## config.mk

```make
export PLATFORM = ihp-sg13g2
export DESIGN_NAME = bus_interconnect
export DESIGN_NICKNAME = d
export VERILOG_FILES = /design/src/rtl/bus_pkg.sv /design/src/rtl/rr_arbiter.sv /design/src/rtl/bus_interconnect.sv
export SDC_FILE = /design/constraint.sdc
export NUM_CORES = 1
export LEC_CHECK = 0
export BUFFER_PORTS_ARGS = -buffer_cell sg13g2_buf_2
export CORE_ASPECT_RATIO = 0.8
export CORE_MARGIN = 25
export CORE_UTILIZATION = 35
export CTS_CLUSTER_DIAMETER = 60
export DETAILED_ROUTE_END_ITERATION = 16
export PLACE_DENSITY = 0.8
export SLEW_MARGIN = 20
export SYNTH_ARGS = -nofsm -noshare
export SYNTH_HDL_FRONTEND = slang
export SYNTH_HIERARCHICAL = 1
export SYNTH_SLANG_ARGS = --single-unit
```

## constraint.sdc

```tcl
create_clock -name clk -period 1.6 [get_ports clk]
set_input_delay 0.32 -clock clk [delete_from_list [all_inputs] [get_ports clk]]
set_output_delay 0.32 -clock clk [all_outputs]
set_load 0.01 [all_outputs]
```

## src/rtl/bus_pkg.sv

```systemverilog
// Shared types, default address map and region decode for the bus interconnect.
package bus_pkg;

    typedef enum logic [1:0] {TsByte, TsHalf, TsWord} tsize_t;

    typedef enum logic [1:0] {StIdle, StGranted, StBusy, StErr} arb_state_t;

    localparam int MaxSlaves = 16;

    localparam logic [15:0] DEFAULT_SLAVE_REGION = {4'hF, 4'h2, 4'h1, 4'h0};

    typedef struct packed {
        logic       hit;
        logic [3:0] idx;
    } decode_t;

    // Lowest-index slave whose region nibble matches wins.
    function automatic decode_t region_decode(input logic [4*MaxSlaves-1:0] regions,
                                              input int num_slaves,
                                              input logic [3:0] region);
        decode_t res;
        res.hit = 1'b0;
        res.idx = 4'd0;
        for (int i = 0; i < MaxSlaves; i++) begin
            if (!res.hit && i < num_slaves && regions[4*i +: 4] == region) begin
                res.hit = 1'b1;
                res.idx = 4'(i);
            end
        end
        return res;
    endfunction

endpackage

```

## src/rtl/rr_arbiter.sv

```systemverilog
// Round-robin request picker: searches upward from the master after the last owner.
module rr_arbiter #(
    parameter int NUM_MASTERS = 2,
    parameter int IDX_W       = (NUM_MASTERS > 1) ? $clog2(NUM_MASTERS) : 1
) (
    input  logic [NUM_MASTERS-1:0] req,
    input  logic                   enable,
    input  logic [IDX_W-1:0]       last,
    output logic [NUM_MASTERS-1:0] gnt
);

    int         idx;
    logic       found;
    logic [IDX_W-1:0] pos;

    always_comb begin
        gnt   = '0;
        found = 1'b0;
        idx   = 0;
        pos   = '0;
        for (int i = 1; i <= NUM_MASTERS; i++) begin
            idx = int'(last) + i;
            if (idx >= NUM_MASTERS) begin
                idx = idx - NUM_MASTERS;
            end
            pos = IDX_W'(idx);
            if (enable && !found && req[pos]) begin
                gnt[pos] = 1'b1;
                found    = 1'b1;
            end
        end
    end

endmodule

```

## src/rtl/bus_interconnect.sv

```systemverilog
// Multi-master, multi-slave shared bus with round-robin ownership, address decode,
// unmapped-access errors and a per-transfer timeout.
module bus_interconnect
    import bus_pkg::*;
#(
    parameter int                      NUM_MASTERS    = 2,
    parameter int                      NUM_SLAVES     = 4,
    parameter logic [4*NUM_SLAVES-1:0] SLAVE_REGION   = DEFAULT_SLAVE_REGION,
    parameter int unsigned             TIMEOUT_CYCLES = 255
) (
    input  logic                   clk,
    input  logic                   rst,
    input  logic [NUM_MASTERS-1:0] m_breq,
    input  logic [NUM_MASTERS-1:0] m_bstart,
    input  logic [31:0]            m_addr   [NUM_MASTERS],
    input  logic [31:0]            m_wdata  [NUM_MASTERS],
    input  tsize_t                 m_tsize  [NUM_MASTERS],
    output logic [NUM_MASTERS-1:0] m_bgnt,
    output logic [NUM_MASTERS-1:0] m_bdone,
    output logic [NUM_MASTERS-1:0] m_berror,
    output logic [31:0]            m_rdata  [NUM_MASTERS],
    output logic [NUM_SLAVES-1:0]  s_ss,
    output logic [NUM_SLAVES-1:0]  s_bstart,
    output logic [31:0]            s_addr,
    output logic [31:0]            s_wdata,
    output tsize_t                 s_tsize,
    input  logic [NUM_SLAVES-1:0]  s_bdone,
    input  logic [31:0]            s_rdata  [NUM_SLAVES]
);

    localparam int MW = (NUM_MASTERS > 1) ? $clog2(NUM_MASTERS) : 1;
    localparam int SW = (NUM_SLAVES > 1) ? $clog2(NUM_SLAVES) : 1;
    localparam logic [MW-1:0] LastInit = MW'(NUM_MASTERS - 1);
    localparam logic [4*MaxSlaves-1:0] RegionPad = (4*MaxSlaves)'(SLAVE_REGION);

    arb_state_t state_q, state_d;
    logic [MW-1:0] owner_q, owner_d;
    logic [MW-1:0] last_q, last_d;
    logic [31:0]   cnt_q, cnt_d;
    logic          ready_q;

    logic [NUM_MASTERS-1:0] arb_gnt;
    logic [NUM_MASTERS-1:0] owner_oh;
    logic [MW-1:0]          gnt_idx;
    decode_t                dec;
    logic [SW-1:0]          slave_idx;
    logic                   sel;
    logic                   keep;
    logic                   timeout_hit;

    // Arbitration is held off for one edge after reset so the first grant lands on the second.
    rr_arbiter #(
        .NUM_MASTERS(NUM_MASTERS),
        .IDX_W      (MW)
    ) u_arb (
        .req   (m_breq),
        .enable(ready_q && state_q == StIdle),
        .last  (last_q),
        .gnt   (arb_gnt)
    );

    always_comb begin
        gnt_idx  = '0;
        owner_oh = '0;
        for (int i = 0; i < NUM_MASTERS; i++) begin
            if (arb_gnt[i]) gnt_idx = MW'(i);
        end
        owner_oh[owner_q] = 1'b1;
    end

    assign dec       = region_decode(RegionPad, NUM_SLAVES, m_addr[owner_q][31:28]);
    assign slave_idx = SW'(dec.idx);
    assign sel       = dec.hit && (state_q == StGranted || state_q == StBusy);
    assign keep      = m_breq[owner_q] && !(|(m_breq & ~owner_oh));

    // Fires on the last BUSY cycle so berror lands TIMEOUT_CYCLES cycles after bstart;
    // a bdone in that same cycle still takes priority.
    assign timeout_hit = (TIMEOUT_CYCLES != 0) && (cnt_q + 32'd2 >= TIMEOUT_CYCLES);

    always_ff @(posedge clk or posedge rst) begin
        if (rst) begin
            state_q <= StIdle;
            owner_q <= '0;
            last_q  <= LastInit;
            cnt_q   <= '0;
            ready_q <= 1'b0;
        end else begin
            state_q <= state_d;
            owner_q <= owner_d;
            last_q  <= last_d;
            cnt_q   <= cnt_d;
            ready_q <= 1'b1;
        end
    end

    always_comb begin
        state_d = state_q;
        owner_d = owner_q;
        last_d  = last_q;
        cnt_d   = '0;
        unique case (state_q)
            StIdle: begin
                if (|arb_gnt) begin
                    state_d = StGranted;
                    owner_d = gnt_idx;
                    last_d  = gnt_idx;
                end
            end
            StGranted: begin
                if (!m_breq[owner_q]) begin
                    state_d = StIdle;
                end else if (m_bstart[owner_q]) begin
                    state_d = dec.hit ? StBusy : StErr;
                end
            end
            StBusy: begin
                if (dec.hit && s_bdone[slave_idx]) begin
                    state_d = keep ? StGranted : StIdle;
                end else if (timeout_hit) begin
                    state_d = StErr;
                end else begin
                    cnt_d = cnt_q + 32'd1;
                end
            end
            StErr: begin
                state_d = keep ? StGranted : StIdle;
            end
            default: state_d = StIdle;
        endcase
    end

    always_comb begin
        m_bgnt   = '0;
        m_bdone  = '0;
        m_berror = '0;
        s_ss     = '0;
        s_bstart = '0;
        s_addr   = '0;
        s_wdata  = '0;
        s_tsize  = TsByte;
        for (int i = 0; i < NUM_MASTERS; i++) begin
            m_rdata[i] = '0;
        end
        if (state_q != StIdle) begin
            m_bgnt[owner_q] = 1'b1;
        end
        if (sel) begin
            s_ss[slave_idx]     = 1'b1;
            s_addr              = m_addr[owner_q];
            s_wdata             = m_wdata[owner_q];
            s_tsize             = m_tsize[owner_q];
            s_bstart[slave_idx] = (state_q == StGranted) && m_breq[owner_q] && m_bstart[owner_q];
        end
        if (sel && state_q == StBusy && s_bdone[slave_idx]) begin
            m_bdone[owner_q] = 1'b1;
            m_rdata[owner_q] = s_rdata[slave_idx];
        end
        if (state_q == StErr) begin
            m_berror[owner_q] = 1'b1;
        end
    end

endmodule
```

==> results of run 1 <==
==> flip-flops by register name (all words and copies together) (netlist names) <==
register and cells:
owner_q 1, cnt_q 9, state_q 2, ready_q 1, last_q 1
==> what timing repair did <==
item                       4_1_cts  5_1_grt
setup endpoints to repair      140      151
hold endpoints to repair         0        0
pin swaps                       91       42
setup buffers                   34       27
resized for setup              168       71
==> through the flow <==
step	power, mW	util	setup slack (ps)	TNS [ps]
floorplan	2.736	-	-0.03364	-0.2691
global placement	3.843	0.6064	-240.3	-24300
global route	5.818	0.7286	-522.7	-57270
CTS	4.995	0.6903	-297.0	-35200
finish	5.511	0.7286	-434.6	-40120
detailed placement	3.879	0.6064	-318.1	-30990
==> placed cells by master (no fill, tap or decap), drive strengths merged, types with 3 or more instances in the layout <==
cell,count
inv,12
and2,101
nand3,5
nand3b,3
buf,591
nand2b,5
nor2,145
mux2,37
nor2b,8
a21o,7
nor3,13
xor2,3
o21ai,6
a221oi,38
a22oi,5
a21oi,69
xnor2,4
nand2,19
dfrbpq,14
==> layer usage <==
metal	GRT usage	share of wire	vias up
Metal4	0.004098	0.081	12
Metal5	0	0.0028	-
Metal1	-	-	2983
Metal2	0.2932	0.44	2875
Metal3	0.2245	0.48	456
==> area by class of cell <==
cell class / instances / share of cell area
inverter: 12 / 0.007021
timing repair buffer: 588 / 0.5230
tie: 1 / 0.0005731
clock buffer: 3 / 0.005588
sequential: 14 / 0.05431
multi-input combinational: 476 / 0.4095
==> worst min-delay path by stage <==
stage | endpoint | slack (ps) | depth (start not counted)
floorplan | cnt_q[29] | 270 | 2
global placement | cnt_q[29] | 290 | 2
detailed placement | cnt_q[29] | 300 | 2
CTS | cnt_q[29] | 310 | 2
global route | cnt_q[29] | 330 | 2
finish | cnt_q[29] | 320 | 2
==> power groups by stage <==
| stage | logic, mW | clock network [mW] | registers (mW) |
|---|---|---|---|
| after floorplan | 2.16 | 0 | 0.579 |
| after global placement | 3.24 | 0 | 0.602 |
| after detailed placement | 3.27 | 0 | 0.605 |
| after CTS | 4.18 | 0.215 | 0.604 |
| after global routing | 4.98 | 0.226 | 0.611 |
| final | 4.69 | 0.211 | 0.606 |
==> critical path, stage by stage <==
cell and delay, ps:
sg13g2_buf_2 70, sg13g2_buf_1 90, sg13g2_nand2b_1 100, sg13g2_o21ai_1 150, sg13g2_a22oi_1 120, sg13g2_buf_8 130, sg13g2_buf_16 90, sg13g2_mux2_1 150
sg13g2_a221oi_1 220, sg13g2_buf_2 150, sg13g2_nor2_2 40, sg13g2_buf_2 90
==> cells by family after synthesis <==
group                  Yosys count  synth area share
other                            1          0.001166
flip-flops                      14            0.1101
buffers and inverters           70            0.1358
AO/OA/AOI/OAI                  125            0.2229
XOR/XNOR                         7           0.01632
multiplexers                    37            0.1078
AND/OR/NAND/NOR                307            0.4059
==> summary.md, run 1 <==
The flow ran to the end, but the final reports show violations. The checks that failed: setup timing. The relative slew slack was 0.8795.

The die height was 169.3 um; the smallest hold slack was 320.0 ps. For the count of antenna diodes in the layout, the log shows 0. STA classifies the critical path endpoint as an output pin. Layout cell share with drive strength beyond 1: 0.5896.

The data required time of the worst path came out at 1280 ps. Max-cap violations in this run came to 0. The largest net degree at the start of global routing was 9; the total Metal4 wirelength after detailed routing was 3.031 mm.

The count of distinct cell types in the synthesized netlist was 32; the total wire length was 37.20 mm. The quantity of I/O buffers inserted on ports was 413; the number of nets in the synthesized netlist was 831. In this run the horizontal extent of the chip is 199.1 um.

IR analysis of the VDD net gives a maximum drop of 12,100 uV. The worst register-to-register path ends at state_q[0]. Launching element of the worst setup path: m_addr[60]. The die covers 33,710 um2.

Before antenna repair, the detailed router went through 5 iterations. At the pin with the least slew margin, the transition time is 302.1 ps. The total length of routed Metal3 wires was 17.80 mm.

After detailed routing, the number of vias per cell comes to 5.782. The count of inserted tapcells is 0, and the multi-input combinational cell area is 5186 um2. Internal power comes to 3.159 mW. The detailed router put a total of 16.27 mm of wire on Metal2.

The number of primary I/O pins is 414, and the last weighted congestion value of the routability-driven placer is 0.6890. The logs give 0 for the number of antenna violations at the first check in global routing and 6227 um2 for the synthesized cell area. After clock tree synthesis, the clock-pin slew on the worst setup and hold paths is 30 ps.

The total CTS buffers was 3; the data arrival time of the worst path was 1710 ps. The number of hold buffers added after CTS was 0. The synthesized design contains 14 register bits. The root buffer cell chosen for the clock tree is sg13g2_buf_8.

Top-area cell type share of the netlist area: 0.1690. The tools report the startpoint kind of the worst setup timing path as an input port. Setup violations remaining at the end of the flow were counted as 149.

The proportion of total power due to net switching works out to 0.4267. Across the routed clock network, the largest skew measured is 0.8386 ps. Setup repair after global routing could not meet its margin everywhere. The beginning of the worst register-to-register path was owner_q.

The finished layout holds 1,094 standard cells, fillers aside. The count of nets left with antenna violations once routing finished came out at 0. The largest total area in the synthesized netlist belongs to sg13g2_nor2_1.

The analysis attributes to cell leakage a power of 442.5 nW. Across the whole layout, storage elements account for 687.7 um2. The worst register-to-register path has a depth of 14. The number of nets in the layout is 1,366. By area the synthesized netlist is led by sg13g2_nor2_1, sg13g2_and2_1, sg13g2_dfrbpq_1. For this run, the top clock speed supported by timing is 0.4915 GHz. For the HPWL after detailed placement, the log shows 29.01 mm. From synthesis to final layout, the design area changed by 103.4%.

The critical path class is in -> out. Initial standard-cell utilization of the core: 0.3583. The detailed-route wire length per cell was 34.00 um; the global-route total usage across every layer was 0.1287. The first global-routing pass estimated 47.58 mm of wire. For the routed via count, the log shows 6,326. After floorplanning, the core was divided into 31 placement rows.

The final count of hold timing violations is 0, and the clock power share is 0.038. The run gives 0.1101 as the register area share after synthesis. After detailed placement, the design holds a cell count of 1,044.

The number of global-route vias before repair was 5,774; the power density over cell area was 435.2 nW/um2. For the post-route standard cell area excluding fillers, the log shows 12,660 um2. The logs give 765 for the count of filler cells inserted in the layout and 0.110 for the portion of total power attributed to sequential cells. Worst hold path startpoint: cnt_q[29]. The area of the core was 17,380 um2. In the routed design, unresolved DRC markers number 0. TritonCTS built the clock tree.

The run gives -434.6 ps as the final worst-path setup slack. Summed over all layers, the global routing overflow is 0. The logic gate share of total power was 0.852; the share of the clock period used by the worst path was 1.272. The final critical-path required period was 2035 ps. For this block, the initial DRC count from the detailed router was 503. In this run the power spent charging and discharging nets is 2.351 mW. Synthesis produced a netlist whose cell count is 561.

The number of H-tree branching levels was 1; the worst-case register-to-register setup slack was -100 ps. Summing all placed instances gives a cell area of 10,540 um2. The number of max-slew violations in the final report was 0. sg13g2_nor2_1 is the most common cell in the netlist.

The worst hold path class was reg -> reg. Following the worst setup path forward leads to its endpoint at m_rdata[46]. The yosys synthesis warning count was 4. Most frequently used flop master after synthesis: sg13g2_dfrbpq_1. The max-fanout violation count is 0. In the synthesized netlist, the cells that appear most often are sg13g2_nor2_1, sg13g2_and2_1, sg13g2_a21oi_1, sg13g2_a221oi_1, sg13g2_mux2_1. In this run the deepest clock path goes through 2 buffers. In this run the worst path has a maximum fanout of 8. The clock sink count came out at 14. A synthesized cell averages 11.10 um2. The tools report the clock network latency to the later pin of the worst-skew pair as 130 ps.
Note: power is estimated with default switching activity, not from simulation.
==> run 2, diff against run 1 <==
- REMOVE_ABC_BUFFERS: not set -> 1
==> run 2 against run 1 <==
Compared with the run above: the flow still finishes with violations (setup timing); combinational power fell by 3%; clock skew is essentially flat; via count shrank 3.0%; cell count down 1.4%; sequential cell count stayed put; non-clock buffer count is 15 lower; final area decreased by 3.5%; wire length shrank 4.5%; worst setup slack lost 38 ps; fmax decreased by 1.8%; sequential power grew 2%.
==> summary.md, run 2 (same netlist as run 1, synthesis figures left out) <==
The flow ran to the end, but the final reports show violations. The checks that failed: setup timing. The path with the worst hold slack has its endpoint at cnt_q[29].

The last weighted congestion value of the routability-driven placer is 0.6533 (-5.2%). The flip-flop count of the largest register after layout is 9 (unchanged), and the final worst-path setup slack is -472.2 ps (-37.61 ps). The number of max-slew violations in the final report came out at 0 (unchanged).

For the area of the core, the log shows 17,380 um2 (unchanged). More flip-flops sit in one register than any other, and that register is cnt_q. Leaving out fill and tap cells, the most frequent cells in the layout are sg13g2_buf_2, sg13g2_and2_1, sg13g2_nor2_2, sg13g2_buf_1, sg13g2_nor2_1.

Largest net degree at the start of global routing: 9 (unchanged). The tightest min-delay check is of the reg -> reg type. The footprint of the flip-flops and latches was 687.7 um2 (unchanged); the die height was 169.3 um (unchanged). The vias per cell was 5.689 (-1.6%); the count of filler cells inserted in the layout was 797 (+4.2%). The transition time at the pin with the least slew margin came out at 247.3 ps (-54.83 ps).

The share of the clock period used by the worst path works out to 1.295 (+0.02350). The total CTS buffers came out at 3 (unchanged). Number of global-route vias before repair: 5,848 (+1.3%). The largest registers in the layout are cnt_q: 9 flops, state_q: 2 flops. The relative slew slack was 0.9014 (+0.02187).

The tools report the count of antenna-violating nets left after detailed routing as 0 (unchanged). The clock network latency to the later pin of the worst-skew pair is 130 ps (about the same), and the layout cell share with drive strength beyond 1 is 0.5774 (-0.01219). The critical path endpoint category is an output pin. In this run the clock root is driven by a sg13g2_buf_8. The clock-pin slew on the worst setup and hold paths was 30 ps (about the same); the final critical-path required period was 2072 ps (+37.61 ps).

For the number of max-cap violations, the log shows 0 (unchanged). For the multi-input combinational cell area, the log shows 5129 um2 (-1.1%). The tools report the standby leakage power as 461.0 nW (+4.2%). The tools report the overall power of the completed layout as 5.389 mW (-2.2%). The maximum fanout count along the critical path works out to 8 (unchanged).

Final-report setup violation count: 145 (-2.7%). For the routed via count, the log shows 6,138 (-3.0%). The final global-route overflow total came out at 0 (unchanged). The count of inserted tapcells came out at 0 (unchanged). The post-detailed-route DRC marker count is 0 (unchanged), and the smallest hold slack is 307.5 ps (-12.43 ps). The final count of hold timing violations was 0 (unchanged). The data required time of the worst path is 1280 ps (about the same).

The logs give 529 (+5.2%) for the number of DRC violations after detailed-routing iteration 0 and 0.1250 (-0.003721) for the global-route total usage across every layer. The number of nets in the layout was 1,351 (-1.1%); the logic depth of the worst register-to-register path was 10 (-4). Startpoint kind of the worst setup timing path: a flip-flop.

For the maximum clock rate, the log shows 0.4826 GHz (-1.8%). For the largest buffer count on any clock path, the log shows 2 (unchanged). Worst hold path startpoint: cnt_q[29]. The horizontal extent of the die was 199.1 um (unchanged).

The library cell used most frequently in the layout, excluding fill and tap cells, is sg13g2_buf_2. The quantity of I/O buffers inserted on ports was 413 (unchanged); the worst hold path stage count was 2 (unchanged). The detailed-route wire length per cell works out to 32.92 um (-3.2%).

Initial standard-cell utilization of the core: 0.3583 (unchanged). The total wire length was 35.52 mm (-4.5%). The count of standard-cell rows was 31 (unchanged); the peak ir drop on the vdd network was 30,030 uV (+150%). The beginning of the worst register-to-register path was owner_q. TritonCTS built the clock tree. For the global-route wire length before repair, the log shows 46.42 mm (-2.5%). The number of iterations in the first detailed-routing pass is 5 (unchanged), and the number of primary I/O pins is 414 (unchanged). The worst clock skew was 0.6832 ps (-0.1554 ps); the growth of design area from synthesis to finish was 96.24%. The worst-case register-to-register setup slack came out at -30 ps (+70 ps). The number of antenna violations at the first check in global routing was 0 (unchanged); the HPWL after detailed placement was 28.62 mm (-1.3%).

For the max-fanout violation count, the log shows 0 (unchanged). The run gives 1 (unchanged) as the number of H-tree branching levels. The run gives 0 (unchanged) as the count of antenna diodes in the layout. The worst setup path is of the reg -> out kind.

The power density over cell area was 441.0 nW/um2 (+1.3%); the clock sink count was 14 (unchanged). The tools report the utilization after layout as 0.7031 (-0.02547). In this run the critical register-to-register path is captured at cnt_q[29]. The tools report the area of the die as 33,710 um2 (unchanged).

Setup repair after global routing could not meet its margin everywhere. The tools report the data arrival time of the worst path as 1750 ps (+40 ps).
==> run 2: metrics by stage <==
| step | setup slack (ps) | TNS (ps) | instances | instance area [um2] |
|---|---|---|---|---|
| 2_1_floorplan | -2034 | -276300 | 503 | 5447 |
| 3_3_place_gp | -272.5 | -21870 | 1035 | 10520 |
| 3_5_place_dp | -298.0 | -26110 | 1035 | 10520 |
| 4_1_cts | -322.8 | -32220 | 1074 | 11470 |
| 5_1_grt | -562.0 | -59160 | 1079 | 12220 |
| 6_report | -472.2 | -44600 | 1079 | 12220 |
==> run 2: final cells by class <==
| class | count | area share |
|---|---|---|
| inverters | 12 | 0.008612 |
| multi-input cells | 476 | 0.4197 |
| clock buffers | 3 | 0.005791 |
| tie cells | 1 | 0.0005939 |
| flip-flops and latches | 14 | 0.05627 |
| repair buffers | 573 | 0.5090 |
==> run 2: routing by layer <==
| metal | part of all wire | GRT usage | up-vias | routed length (um) |
|---|---|---|---|---|
| Metal2 | 0.51 | 0.3086 | 2820 | 18090 |
| Metal4 | 0.060 | 0.002909 | 12 | 2119 |
| Metal5 | 0.0019 | 0 | - | 67 |
| Metal1 | - | - | 2950 | - |
| Metal3 | 0.43 | 0.2003 | 356 | 15240 |
==> run 2: worst max path at each step <==
stage                          start          end  slack, ps  cells after the start
final                        owner_q  m_rdata[56]       -470                     12
after global routing         owner_q  m_rdata[26]       -560                     12
after CTS                    owner_q  m_rdata[49]       -320                     10
after detailed placement  m_addr[61]  m_rdata[51]       -300                     11
after global placement    m_addr[60]   m_rdata[5]       -270                     11
after floorplan              owner_q  m_rdata[32]      -2030                      6
==> run 2: repair_timing <==
action	in CTS	in global routing
setup buffers	52	18
setup endpoints to repair	140	151
pin swaps	106	52
resized for setup	101	115
hold buffers	0	0
==> run 2: critical path, stage by stage (launching register included) <==
cell and delay, ps:
sg13g2_dfrbpq_2 230, sg13g2_buf_1 100, sg13g2_buf_2 90, sg13g2_buf_8 80
sg13g2_nand3b_1 90, sg13g2_o21ai_1 80, sg13g2_a22oi_1 160, sg13g2_buf_8 140
sg13g2_buf_8 80, sg13g2_mux2_1 130, sg13g2_a221oi_1 230, sg13g2_nor2_1 110
sg13g2_buf_2 110
==> run 2: report_power, final <==
group,switching [mW],internal [mW]
clock,0.0758,0.138
sequential,0.0510,0.569
combinational,2.18,2.37
